$ cat config.mk
export PLATFORM = ihp-sg13g2
export DESIGN_NAME = lsu_ctrl
export DESIGN_NICKNAME = d
export VERILOG_FILES = /design/src/rtl/lsu_pkg.sv /design/src/rtl/lsu_ext.sv /design/src/rtl/lsu_ctrl.sv
export SDC_FILE = /design/constraint.sdc
export NUM_CORES = 1
export LEC_CHECK = 0
export ABC_AREA = 1
export ABC_CLOCK_PERIOD_IN_PS = 1800
export BUFFER_PORTS_ARGS = -buffer_cell sg13g2_buf_4
export CAP_MARGIN = 20
export CORE_AREA = 17 17 168 171
export DETAILED_ROUTE_END_ITERATION = 8
export DIE_AREA = 0 0 185 188
export PLACE_DENSITY = 0.83
export SKIP_LAST_GASP = 1
export SYNTH_ARGS = -nofsm -noshare
export SYNTH_HDL_FRONTEND = slang
export SYNTH_SLANG_ARGS = --single-unit
$ cat constraint.sdc
create_clock -name clk -period 1.8 [get_ports clk]
set_clock_uncertainty 0.05 [all_clocks]
set_input_delay 0.36 -clock clk [delete_from_list [all_inputs] [get_ports clk]]
set_output_delay 0.36 -clock clk [all_outputs]
set_load 0.05 [all_outputs]
$ cat src/rtl/lsu_pkg.sv
// lsu_pkg: shared op/state encodings and byte-enable helper for the load/store unit
package lsu_pkg;
  typedef enum logic [2:0] {
    OP_LW  = 3'd0,
    OP_LH  = 3'd1,
    OP_LHU = 3'd2,
    OP_LB  = 3'd3,
    OP_LBU = 3'd4,
    OP_SW  = 3'd5,
    OP_SH  = 3'd6,
    OP_SB  = 3'd7
  } op_t;
  typedef enum logic [1:0] {
    S_IDLE   = 2'd0,
    S_ACCESS = 2'd1,
    S_RESP   = 2'd2,
    S_FAULT  = 2'd3
  } state_t;
  function automatic logic [3:0] be_of(input op_t o, input logic [1:0] off);
    return o == OP_SW ? 4'b1111 :
           o == OP_SH ? 4'(4'b0011 << off) :
           o == OP_SB ? 4'(4'b0001 << off) : 4'b0000;
  endfunction
endpackage

$ cat src/rtl/lsu_ext.sv
// lsu_ext: selects the addressed lane of a read word and sign/zero-extends it
module lsu_ext
  import lsu_pkg::*;
(
  input  op_t         op,
  input  logic [1:0]  off,
  input  logic [31:0] word,
  output logic [31:0] val
);
  logic [7:0]  b;
  logic [15:0] h;
  always_comb begin
    b = word[{off, 3'b000} +: 8];
    h = off[1] ? word[31:16] : word[15:0];
    val = op == OP_LW  ? word :
          op == OP_LH  ? {{16{h[15]}}, h} :
          op == OP_LHU ? {16'b0, h} :
          op == OP_LB  ? {{24{b[7]}}, b} :
          op == OP_LBU ? {24'b0, b} : 32'b0;
  end
endmodule

$ cat src/rtl/lsu_ctrl.sv
// lsu_ctrl: single-outstanding load/store FSM with alignment/range faulting
module lsu_ctrl
  import lsu_pkg::*;
#(
  parameter logic [31:0] ADDR_MAX = 32'h0000_0FFF
) (
  input  logic        clk,
  input  logic        reset,
  input  logic        req,
  input  logic [2:0]  op,
  input  logic [31:0] addr,
  input  logic [31:0] wdata,
  input  logic [31:0] pc,
  output logic        busy,
  output logic        done,
  output logic        exc,
  output logic [31:0] rdata,
  output logic [31:0] mem_addr,
  output logic [3:0]  mem_be,
  output logic [31:0] mem_wd,
  input  logic [31:0] mem_rd
);
  state_t      state;
  op_t         op_in, op_q;
  logic [31:0] addr_q, wdata_q, pc_q, ext_val;
  logic        fault;
  always_comb begin
    op_in = op_t'(op);
    fault = ((op_in == OP_LW || op_in == OP_SW) && addr[1:0] != 2'b00) ||
            ((op_in == OP_LH || op_in == OP_LHU || op_in == OP_SH) && addr[0]) ||
            addr > ADDR_MAX;
    busy = state != S_IDLE;
    mem_addr = {addr_q[31:2], 2'b00};
    mem_wd = op_q == OP_SB ? {4{wdata_q[7:0]}} :
             op_q == OP_SH ? {2{wdata_q[15:0]}} : wdata_q;
  end
  lsu_ext u_ext (
    .op   (op_q),
    .off  (addr_q[1:0]),
    .word (mem_rd),
    .val  (ext_val)
  );
  always_ff @(posedge clk) begin
    if (reset) begin
      state   <= S_IDLE;
      op_q    <= OP_LW;
      addr_q  <= '0;
      wdata_q <= '0;
      pc_q    <= '0;
      done    <= 1'b0;
      exc     <= 1'b0;
      rdata   <= '0;
      mem_be  <= '0;
    end else begin
      case (state)
        S_IDLE: begin
          if (req && fault) begin
            state <= S_FAULT;
            done  <= 1'b1;
            exc   <= 1'b1;
          end else if (req) begin
            state   <= S_ACCESS;
            op_q    <= op_in;
            addr_q  <= addr;
            wdata_q <= wdata;
            pc_q    <= pc;
            mem_be  <= be_of(op_in, addr[1:0]);
          end
        end
        S_ACCESS: begin
          state  <= S_RESP;
          mem_be <= '0;
          rdata  <= ext_val;
          done   <= 1'b1;
        end
        default: begin
          state <= S_IDLE;
          done  <= 1'b0;
          exc   <= 1'b0;
          rdata <= '0;
        end
      endcase
    end
  end
`ifndef SYNTHESIS
  always_ff @(posedge clk) begin
    if (!reset && state == S_ACCESS && mem_be != 4'b0000)
      $display("@%h: *%h <= %h", pc_q, mem_addr,
               {mem_be[3] ? mem_wd[31:24] : mem_rd[31:24],
                mem_be[2] ? mem_wd[23:16] : mem_rd[23:16],
                mem_be[1] ? mem_wd[15:8]  : mem_rd[15:8],
                mem_be[0] ? mem_wd[7:0]   : mem_rd[7:0]});
  end
`endif
endmodule
==> metrics.md, run 1 <==
| Metric | Value |
|---|---|
| Die H | `188 µm` |
| CP max FO | `6` |
| P_int | `0.004780 W` |
| Util after Layout | `0.6620` |
| P_sw | `0.0009172 W` |
| CP arrival | `1.24 ns` |
| Period utilization | `0.9176` |
| Max-fanout violation count | `1` |
| Pwr Density | `377.7 nW/µm²` |
| CTS tree | `built` |
| Register area share after synthesis | `0.4906` |
| Per-cell routed wire length | `22.91 µm` |
| Clock Path Buffers | `2` |
| Clock-pin slew on the worst setup and hold paths | `0.03 ns` |
| Share of cells above drive strength 1 | `0.2292` |
| Top cells by area, synth | `dfrbpq_1 49%, nand2_1 14%, nor2_1 6.7%` |
| Power share of the combinational group | `0.071` |
| Crit Path Category | `flip-flop to primary output` |
| Nets@finish | `1239` |
| Count of cell types in the netlist | `24` |
| Initial antenna violation count | `0` |
| Pleak | `580.7 nW` |
| Tapcells inserted | `0` |
| Largest area contributor in the netlist | `dfrbpq_1` |
| Site Rows | `40` |
| Ys Warns | `1` |
| Final slew viol count | `0` |
| Syn avg cell area | `13.61 µm²` |
| CTS buffer count | `17` |
| Total grt overflow | `0` |
| Post-route DRC violation count | `0` |
| Synth Instances | `785` |
| Die Wd | `185 µm` |
| Filler cells | `1208` |
| HPWL Detailed | `21.08 mm` |
| HP Class | `input pin to flip-flop` |
| Reg power frac | `0.574` |
| Via density | `5.159` |
| Area of the mapped netlist | `10690 µm²` |
| ANT nets after route | `0` |
| Yosys reg bits | `107` |
| Worst VDD drop | `10.49 mV` |
| Slack of the worst reg-to-reg path | `0.38 ns` |
| CTS HTree Levels | `4` |
| Via count | `5716` |
| Worst skew pair latency | `0.30 ns` |
| Sink Count | `107` |
| Die area | `34780 µm²` |
| Area post-placement | `14230 µm²` |
| Design Area, Final | `15090 µm²` |
| Worst Max-Slew Pin Slew | `0.3422 ns` |
| Crit end category | `primary output` |
| Port bufs | `202` |
| Initial DRC count | `358` |
| Worst EP required | `1.39 ns` |
| Largest net degree at the start of global routing | `17` |
| Fmax | `605.5 MHz` |
| Antenna fix cells | `0` |
| Vias in the first global route | `5709` |
| Status | `finished with violations` |
| CTS root buf | `buf_8` |
| Core area | `22790 µm²` |
| Final wirelength | `25.39 mm` |
| RSZ-0062 raised after global routing | `no` |
| CP Launch Type | `flip-flop` |
| RePlAce Congestion | `0.5420` |
| Total track usage | `0.09764` |
| Top Ports | `237` |
| Final Hold Fails | `0` |
| Failing checks | `fanout limit` |
| First-pass GRT wire length | `38.75 mm` |
| Post-synth top area share | `0.4906` |
| Clock Power Share | `0.355` |
| Number of max-cap violations | `0` |
| Setup violators final | `0` |
| Initial Util | `0.4689` |
| Drt first pass iters | `5` |
| Tmin final | `1.652 ns` |
| Net Sw Frac | `0.1610` |
| Area delta synth->final | `41.20%` |
| Relative slew slack | `0.8635` |
-- cells by family (layout without fill, tap and decap cells) --
family	count (synthesis)	count (layout)	synth area share
and+or+nand+nor	430	430	0.3264
buffers and inverters	160	376	0.1044
DFF	107	107	0.4906
AOI/OAI and AO/OA	86	86	0.07720
other	2	109	0.001359
-- synthesized netlist by cell type --
cell and instances:
nand2b_1 11, nor2b_1 23, nor3_1 24, buf_8 1, tielo 1, nor2_1 99
inv_1 76, a21o_1 1, buf_4 9, nand4_1 23, and3_1 20, buf_1 67
a21oi_1 27, inv_2 1, nand3_1 14, dfrbpq_1 107, o21ai_1 37, nand2_1 204
buf_2 6, a22oi_1 20, a21oi_2 1, nor2_2 11, nand2_2 1, tiehi 1
-- final timing paths --
| kind | from | end | depth (start not counted) |
|---|---|---|---|
| setup reg to reg | state[1] | wdata_q[20] | 8 |
| hold / removal | reset | mem_be[3] | 2 |
| hold reg to reg | addr_q[14] | addr_q[14] | 1 |
| setup / recovery | op_q[2] | mem_wd[30] | 8 |
-- what timing repair did --
| item | 4_1_cts | 5_1_grt |
|---|---|---|
| hold buffers | 0 | 0 |
| pin swaps | 0 | 2 |
| resized for setup | 3 | 10 |
| endpoints found under the setup margin | 11 | 13 |
| setup buffers | 0 | 5 |
-- layer usage --
layer | wire length (µm) | share of wire | up-vias | GRT usage
Metal1 | - | - | 3061 | -
Metal4 | 1061 | 0.042 | 0 | 0.004007
Metal2 | 13940 | 0.55 | 2499 | 0.2560
Metal3 | 10390 | 0.41 | 156 | 0.1419
Metal5 | 0 | 0 | - | 0
-- cells in the final DEF (no fill, tap or decap) --
cell type	instances
buf_2	12
a21o_1	1
inv_2	2
nand2b_1	11
buf_8	2
a22oi_1	20
buf_16	16
dfrbpq_2	2
inv_1	80
dfrbpq_1	105
nor2_2	13
o21ai_1	37
buf_4	203
tiehi	107
nand2_2	2
nand2_1	203
nor3_1	24
nor2_1	97
buf_1	61
nand4_1	23
a21oi_2	2
tielo	2
and3_1	20
nor2b_1	23
nand3_1	14
a21oi_1	26
-- power groups by stage --
stage	combinational (W)	sequential [W]	clock, W
6_report	0.000407	0.00327	0.00202
5_1_grt	0.000443	0.00327	0.00215
4_1_cts	0.000403	0.00327	0.00206
3_5_place_dp	0.000401	0.00330	0
3_3_place_gp	0.000396	0.00330	0
2_1_floorplan	0.000144	0.00334	0
-- layout make-up --
class	instances	area [µm²]	share of cell area
Timing Repair Buffer	277	3522	0.2334
Clock inverter	5	27.22	0.001804
Clock buffer	17	749.3	0.04967
Inverter	77	422.8	0.02802
Multi-Input combinational cell	516	4329	0.2870
Tie cell	109	791.1	0.05244
Sequential cell	107	5245	0.3477
-- worst max-delay path, stage by stage, from the launching register on --
cell and delay (ns):
dfrbpq_2 0.21, nand2_2 0.10, nor2_2 0.10, buf_2 0.12, nand2_1 0.05, o21ai_1 0.08, nor2_1 0.07, a21oi_1 0.08
buf_4 0.14
-- stage by stage --
step / std cells / total power (W) / hold WS [ns] / setup slack (ns) / TNS, ns
floorplan: 892 / 0.003488 / 0.2119 / -0.003227 / -0.02259
global placement: 1081 / 0.003694 / 0.2257 / 0.1237 / 0
detailed placement: 1081 / 0.003700 / 0.2298 / 0.08537 / 0
CTS: 1103 / 0.005732 / 0.1537 / 0.02972 / 0
global route: 1108 / 0.005860 / 0.1500 / 0.005702 / 0
finish: 1108 / 0.005698 / 0.1676 / 0.1484 / 0
-- sequential cells by signal (all words and copies together) (netlist names) --
name	count
op_q	3
state	2
wdata_q	32
mem_be	4
exc	1
addr_q	32
rdata	32
done	1
No activity file was read; power rests on OpenSTA's default activity.
==> inputs of run 2 (changes only) <==
- CORE_AREA: 17 17 168 171 -> 17 17 225 228
- DIE_AREA: 0 0 185 188 -> 0 0 242 245
- PLACE_DENSITY: 0.83 -> 0.52
- RECOVER_POWER: not set -> 100
==> metrics.md, run 2 (synthesized netlist as in run 1, its figures left out) <==
| Metric | Value |
|---|---|
| Min-Delay Path Depth | `2 (unchanged)` |
| Per-cell routed wire length | `25.01 µm (was 22.91 µm)` |
| Max-fanout violation count | `1 (unchanged)` |
| Pwr Density | `388.2 nW/µm² (was 377.7 nW/µm²)` |
| Period utilization | `0.9655 (was 0.9176)` |
| Fmax | `575.4 MHz (was 605.5 MHz)` |
| CTS HTree Levels | `4 (unchanged)` |
| Finished Layout Cells | `1126 (was 1108)` |
| Vias in the first global route | `5946 (was 5709)` |
| HPWL Detailed | `23.32 mm (was 21.08 mm)` |
| Port bufs | `202 (unchanged)` |
| Pleak | `1826 nW (was 580.7 nW)` |
| Dpl ws | `0.05886 ns (was 0.08537 ns)` |
| Area delta synth->final | `38.17% (was 41.20%)` |
| Top Ports | `237 (unchanged)` |
| Worst setup margin | `0.06211 ns (was 0.1484 ns)` |
| Setup violators final | `0 (unchanged)` |
| Clock-pin slew on the worst setup and hold paths | `0.03 ns (about the same)` |
| Hold endpoint | `rdata[11] (was mem_be[3])` |
| Drt first pass iters | `4 (was 5)` |
| CTS root buf | `buf_8 (unchanged)` |
| Status | `finished with violations (unchanged)` |
| Clock Path Buffers | `2 (unchanged)` |
| Worst reg2reg path depth | `11 (was 8)` |
| Commonest non-fill, non-tap cell in the layout | `nand2_1` |
| Total grt overflow | `0 (unchanged)` |
| Crit end category | `primary output (unchanged)` |
| Failing checks | `fanout limit (unchanged)` |
| CTS tree | `built (unchanged)` |
| Sink Count | `107 (unchanged)` |
| Reg-to-Reg End | `rdata[5] (was wdata_q[20])` |
| Initial Util | `0.2479 (was 0.4689)` |
| RePlAce Congestion | `0.5355 (was 0.5420)` |
| Post-route DRC violation count | `0 (unchanged)` |
| Slack of the worst reg-to-reg path | `0.38 ns (about the same)` |
| Die area | `59290 µm² (was 34780 µm²)` |
| CP max FO | `5 (was 6)` |
| Antenna fix cells | `0 (unchanged)` |
| Pwr Total | `0.005731 W (was 0.005698 W)` |
| Worst EP required | `1.39 ns (about the same)` |
| Filler cells | `2971 (was 1208)` |
| Core area | `43110 µm² (was 22790 µm²)` |
| Reg2Reg Launch Point | `op_q[0] (was state[1])` |
| Final Hold Fails | `0 (unchanged)` |
| Number of max-cap violations | `0 (unchanged)` |
| Final wirelength | `28.16 mm (was 25.39 mm)` |
| Hold Startpoint | `reset (unchanged)` |
| First-pass GRT wire length | `41.79 mm (was 38.75 mm)` |
| CTS buffer count | `17 (unchanged)` |
| Tapcells inserted | `0 (unchanged)` |
| Nets@finish | `1257 (was 1239)` |
| RSZ-0062 raised after global routing | `yes (was no)` |
| Initial DRC count | `208 (was 358)` |
| Share of cells above drive strength 1 | `0.1625 (was 0.2292)` |
| Final slew viol count | `0 (unchanged)` |
| Seq. cell area | `5247 µm² (was 5245 µm²)` |
| Worst Max-Slew Pin Slew | `0.4086 ns (was 0.3422 ns)` |
| Top Registers | `addr_q: 32 flops, rdata: 32 flops, wdata_q: 32 flops (unchanged)` |
| ANT nets after route | `0 (unchanged)` |
| CP Launch Type | `flip-flop (unchanged)` |
| Tmin final | `1.738 ns (was 1.652 ns)` |
| Worst VDD drop | `9.103 mV (was 10.49 mV)` |
| Die Wd | `242 µm (was 185 µm)` |
| Largest net degree at the start of global routing | `17 (unchanged)` |
| Inst Count DP | `1092 (was 1081)` |
| HP Class | `input pin to flip-flop (unchanged)` |
| Relative slew slack | `0.8371 (was 0.8635)` |
| Multi-input gate area | `4360 µm² (was 4329 µm²)` |
| Site Rows | `55 (was 40)` |
| Commonest non-fill, non-tap cells in the layout | `203 x nand2_1, 154 x buf_1, 122 x buf_4, 107 x tiehi, 104 x dfrbpq_1 (was 203 x nand2_1, 203 x buf_4, 107 x tiehi, 105 x dfrbpq_1, 97 x nor2_1)` |
| CP arrival | `1.33 ns (was 1.24 ns)` |
| Via density | `4.961 (was 5.159)` |
| Worst skew pair latency | `0.30 ns (about the same)` |
| Via count | `5586 (was 5716)` |
| Initial antenna violation count | `0 (unchanged)` |
| Crit Path Category | `flip-flop to primary output (unchanged)` |
| Die H | `245 µm (was 188 µm)` |
| Total track usage | `0.06238 (was 0.09764)` |
==> run 2: changes by cell type in the layout (fill, tap and decap cells not counted), sizes merged <==
cell         before  now
dlygate4sd2       0    1
buf             294  311
==> run 2: worst max path at each step <==
stage | from | endpoint | slack, ns
after floorplan | op_q[0] | mem_wd[24] | -0.003
after global placement | addr[25] | done | 0.06
after detailed placement | addr[17] | done | 0.06
after CTS | op_q[2] | mem_wd[30] | -0.00007
after global routing | op_q[1] | mem_wd[28] | -0.06
final | op_q[1] | mem_wd[28] | 0.06
==> run 2: power breakdown <==
part	internal, W	switching (W)
registers	0.00326	0.0000106
clock network	0.00134	0.000732
logic	0.000165	0.000225
==> run 2: timing repair <==
action	in CTS	in global routing
setup buffers	5	7
gates resized for setup	12	14
hold buffers	0	0
setup endpoints to repair	13	12
pin swaps	2	6
==> run 2: final cells by class <==
cell class / count / area share
Clock buffer: 17 / 0.05076
Sequential cell: 107 / 0.3554
Timing Repair Buffer: 295 / 0.2146
Multi-Input combinational cell: 516 / 0.2953
Tie cell: 109 / 0.05358
Clock inverter: 5 / 0.001843
Inverter: 77 / 0.02851
==> run 2: routing by layer <==
layer | track usage | routed length [µm] | vias to the layer above
Metal5 | 0 | 0 | -
Metal4 | 0 | 173 | 0
Metal3 | 0.1056 | 12840 | 41
Metal2 | 0.1475 | 15150 | 2444
Metal1 | - | - | 3101
==> run 2: stage by stage <==
stage	hold slack [ns]	TNS [ns]	util	area (µm²)
floorplan	0.2119	-0.02259	-	11460
global placement	0.2269	0	0.3321	14320
detailed placement	0.2279	0	0.3321	14320
CTS	0.1488	-0.00007194	0.3524	15190
global route	0.1430	-0.1484	0.3425	14760
finish	0.1668	0	0.3425	14760
==> run 2: critical path: stages, from the launching register on <==
cell and delay (ns):
dfrbpq_2 0.19, nand2_2 0.10, nor2_2 0.10, buf_2 0.12, buf_8 0.08, buf_1 0.07, o21ai_1 0.09, nor2_1 0.11
a21oi_2 0.06, buf_8 0.11
==> inputs of run 3 (changes only) <==
- ABC_CLOCK_PERIOD_IN_PS: 1800 -> 1600
- MAX_ROUTING_LAYER: not set -> Metal4
- clock period: 1.8 -> 1.6 ns (I/O delays scaled with it)
==> metrics.md, run 3 (synthesized netlist as in run 1, its figures left out) <==
| Metric | Value |
|---|---|
| CTS root buf | `buf_8 (unchanged)` |
| First-pass GRT wire length | `43.29 mm (was 41.79 mm)` |
| Pleak | `1822 nW (was 1826 nW)` |
| Util after Layout | `0.3529 (was 0.3425)` |
| Final wirelength | `28.99 mm (was 28.16 mm)` |
| Crit Path Category | `flip-flop to primary output (unchanged)` |
| Slack of the worst reg-to-reg path | `0.23 ns (was 0.38 ns)` |
| Worst VDD drop | `7.989 mV (was 9.103 mV)` |
| Top Ports | `237 (unchanged)` |
| CP Launch Type | `flip-flop (unchanged)` |
| Crit end category | `primary output (unchanged)` |
| Filler cells | `2900 (was 2971)` |
| Clock-pin slew on the worst setup and hold paths | `0.03 ns (about the same)` |
| Total track usage | `0.08954 (was 0.06238)` |
| Multi-input gate area | `4384 µm² (was 4360 µm²)` |
| Port bufs | `202 (unchanged)` |
| Per-cell routed wire length | `25.41 µm (was 25.01 µm)` |
| Site Rows | `55 (unchanged)` |
| Drt first pass iters | `4 (unchanged)` |
| Hold slack | `0.1347 ns (was 0.1668 ns)` |
| Sink Count | `107 (unchanged)` |
| Vias in the first global route | `6068 (was 5946)` |
| Hold Startpoint | `addr[8] (was reset)` |
| Post-route DRC violation count | `0 (unchanged)` |
| Antenna fix cells | `0 (unchanged)` |
| Die H | `245 µm (unchanged)` |
| Reg-to-Reg End | `rdata[10] (was rdata[5])` |
| Hold endpoint | `addr_q[8] (was rdata[11])` |
| Fmax | `614.5 MHz` |
| ANT nets after route | `0 (unchanged)` |
| CTS HTree Levels | `4 (unchanged)` |
| Worst setup margin | `-0.02738 ns (was 0.06211 ns)` |
| Design Area, Final | `15210 µm² (was 14760 µm²)` |
| Total grt overflow | `0 (unchanged)` |
| Worst reg2reg path depth | `9 (was 11)` |
| Via density | `4.885 (was 4.961)` |
| Setup violators final | `3 (was 0)` |
| CP arrival | `1.26 ns (was 1.33 ns)` |
| Die Wd | `242 µm (unchanged)` |
| Seq. cell area | `5247 µm² (unchanged)` |
| Worst skew pair latency | `0.30 ns (about the same)` |
| Min-Delay Path Depth | `3 (was 2)` |
| CP max FO | `4 (was 5)` |
| Tmin final | `1.627 ns` |
| HPWL Detailed | `23.95 mm (was 23.32 mm)` |
| Nets@finish | `1262 (was 1257)` |
| Share of cells above drive strength 1 | `0.1902 (was 0.1625)` |
| Failing checks | `fanout limit, setup timing (was fanout limit)` |
| Pwr Density | `432.2 nW/µm² (was 388.2 nW/µm²)` |
| Initial DRC count | `210 (was 208)` |
| Relative slew slack | `0.8373 (was 0.8371)` |
| Pwr Total | `0.006574 W (was 0.005731 W)` |
| Area delta synth->final | `42.37% (was 38.17%)` |
| Max-fanout violation count | `1 (unchanged)` |
| CTS buffer count | `17 (unchanged)` |
| HP Class | `input pin to flip-flop (unchanged)` |
| Reg2Reg Launch Point | `op_q[1] (was op_q[0])` |
| Initial Util | `0.2479 (unchanged)` |
| RePlAce Congestion | `0.6632 (was 0.5355)` |
| Largest net degree at the start of global routing | `17 (unchanged)` |
| Commonest non-fill, non-tap cell in the layout | `nand2_1 (unchanged)` |
| Die area | `59290 µm² (unchanged)` |
| Final Hold Fails | `0 (unchanged)` |
| Via count | `5574 (was 5586)` |
| RSZ-0062 raised after global routing | `yes (unchanged)` |
| Tapcells inserted | `0 (unchanged)` |
| Worst EP required | `1.23 ns (was 1.39 ns)` |
| Area post-placement | `14480 µm² (was 14320 µm²)` |
| Crit path from | `op_q[2] (was op_q[1])` |
| Worst Max-Slew Pin Slew | `0.4080 ns (was 0.4086 ns)` |
| Top Registers | `addr_q: 32 flops, rdata: 32 flops, wdata_q: 32 flops (unchanged)` |
| Number of max-cap violations | `0 (unchanged)` |
| CTS tree | `built (unchanged)` |
| Period utilization | `1.017` |
| Hold-fix buffers at CTS | `0 (unchanged)` |
| Status | `finished with violations (unchanged)` |
| Core area | `43110 µm² (unchanged)` |
| Clock Path Buffers | `2 (unchanged)` |
| Commonest non-fill, non-tap cells in the layout | `197 x nand2_1, 145 x buf_1, 123 x buf_4, 107 x tiehi, 104 x dfrbpq_1 (was 203 x nand2_1, 154 x buf_1, 122 x buf_4, 107 x tiehi, 104 x dfrbpq_1)` |
| Initial antenna violation count | `0 (unchanged)` |
| Final slew viol count | `0 (unchanged)` |
==> run 3: stage by stage <==
step / setup slack, ns / cells / TNS (ns)
finish: -0.02738 / 1141 / -0.05379
global route: -0.1144 / 1141 / -1.202
CTS: -0.03738 / 1136 / -0.1422
detailed placement: -0.03374 / 1091 / -0.2306
global placement: -0.01615 / 1091 / -0.06521
floorplan: -0.04857 / 892 / -0.04857
==> run 3: cell type report <==
cell class | instances | share of cell area
Clock inverter | 5 | 0.001789
Timing Repair Buffer | 300 | 0.2302
Clock buffer | 27 | 0.05403
Multi-Input combinational cell | 516 | 0.2882
Tie cell | 109 | 0.05200
Inverter | 77 | 0.02886
Sequential cell | 107 | 0.3449
==> run 3: power by group <==
part           internal, W  switching, W
Combinational     0.000196      0.000260
Sequential         0.00366     0.0000125
Clock              0.00158      0.000862
Total              0.00544       0.00113
==> run 3: worst max path at each step <==
stage,slack (ns),to
2_1_floorplan,-0.05,mem_wd[31]
3_3_place_gp,-0.02,wdata_q[30]
3_5_place_dp,-0.03,addr_q[11]
4_1_cts,-0.04,mem_wd[28]
5_1_grt,-0.11,mem_wd[25]
6_report,-0.03,mem_wd[25]
==> run 3: critical path, cell delays in order, from the launching register on <==
cell,delay (ns)
dfrbpq_2,0.19
nand2_2,0.10
nor2_2,0.14
buf_2,0.12
buf_1,0.07
o21ai_1,0.08
nor2_1,0.10
a21oi_2,0.06
buf_8,0.10
==> run 3: what timing repair did <==
item                                    CTS  global route
endpoints found under the hold margin     0             0
setup buffers                            13             5
pin swaps                                 5            10
resized for setup                        21            18
endpoints found under the setup margin   23            20
==> run 3: routing by layer <==
layer	GRT usage	vias up	share of wire	routed length, µm
Metal1	-	3116	-	-
Metal3	0.1097	39	0.46	13380
Metal4	0	0	0.0053	155
Metal5	-	-	0	0
Metal2	0.1539	2419	0.53	15460
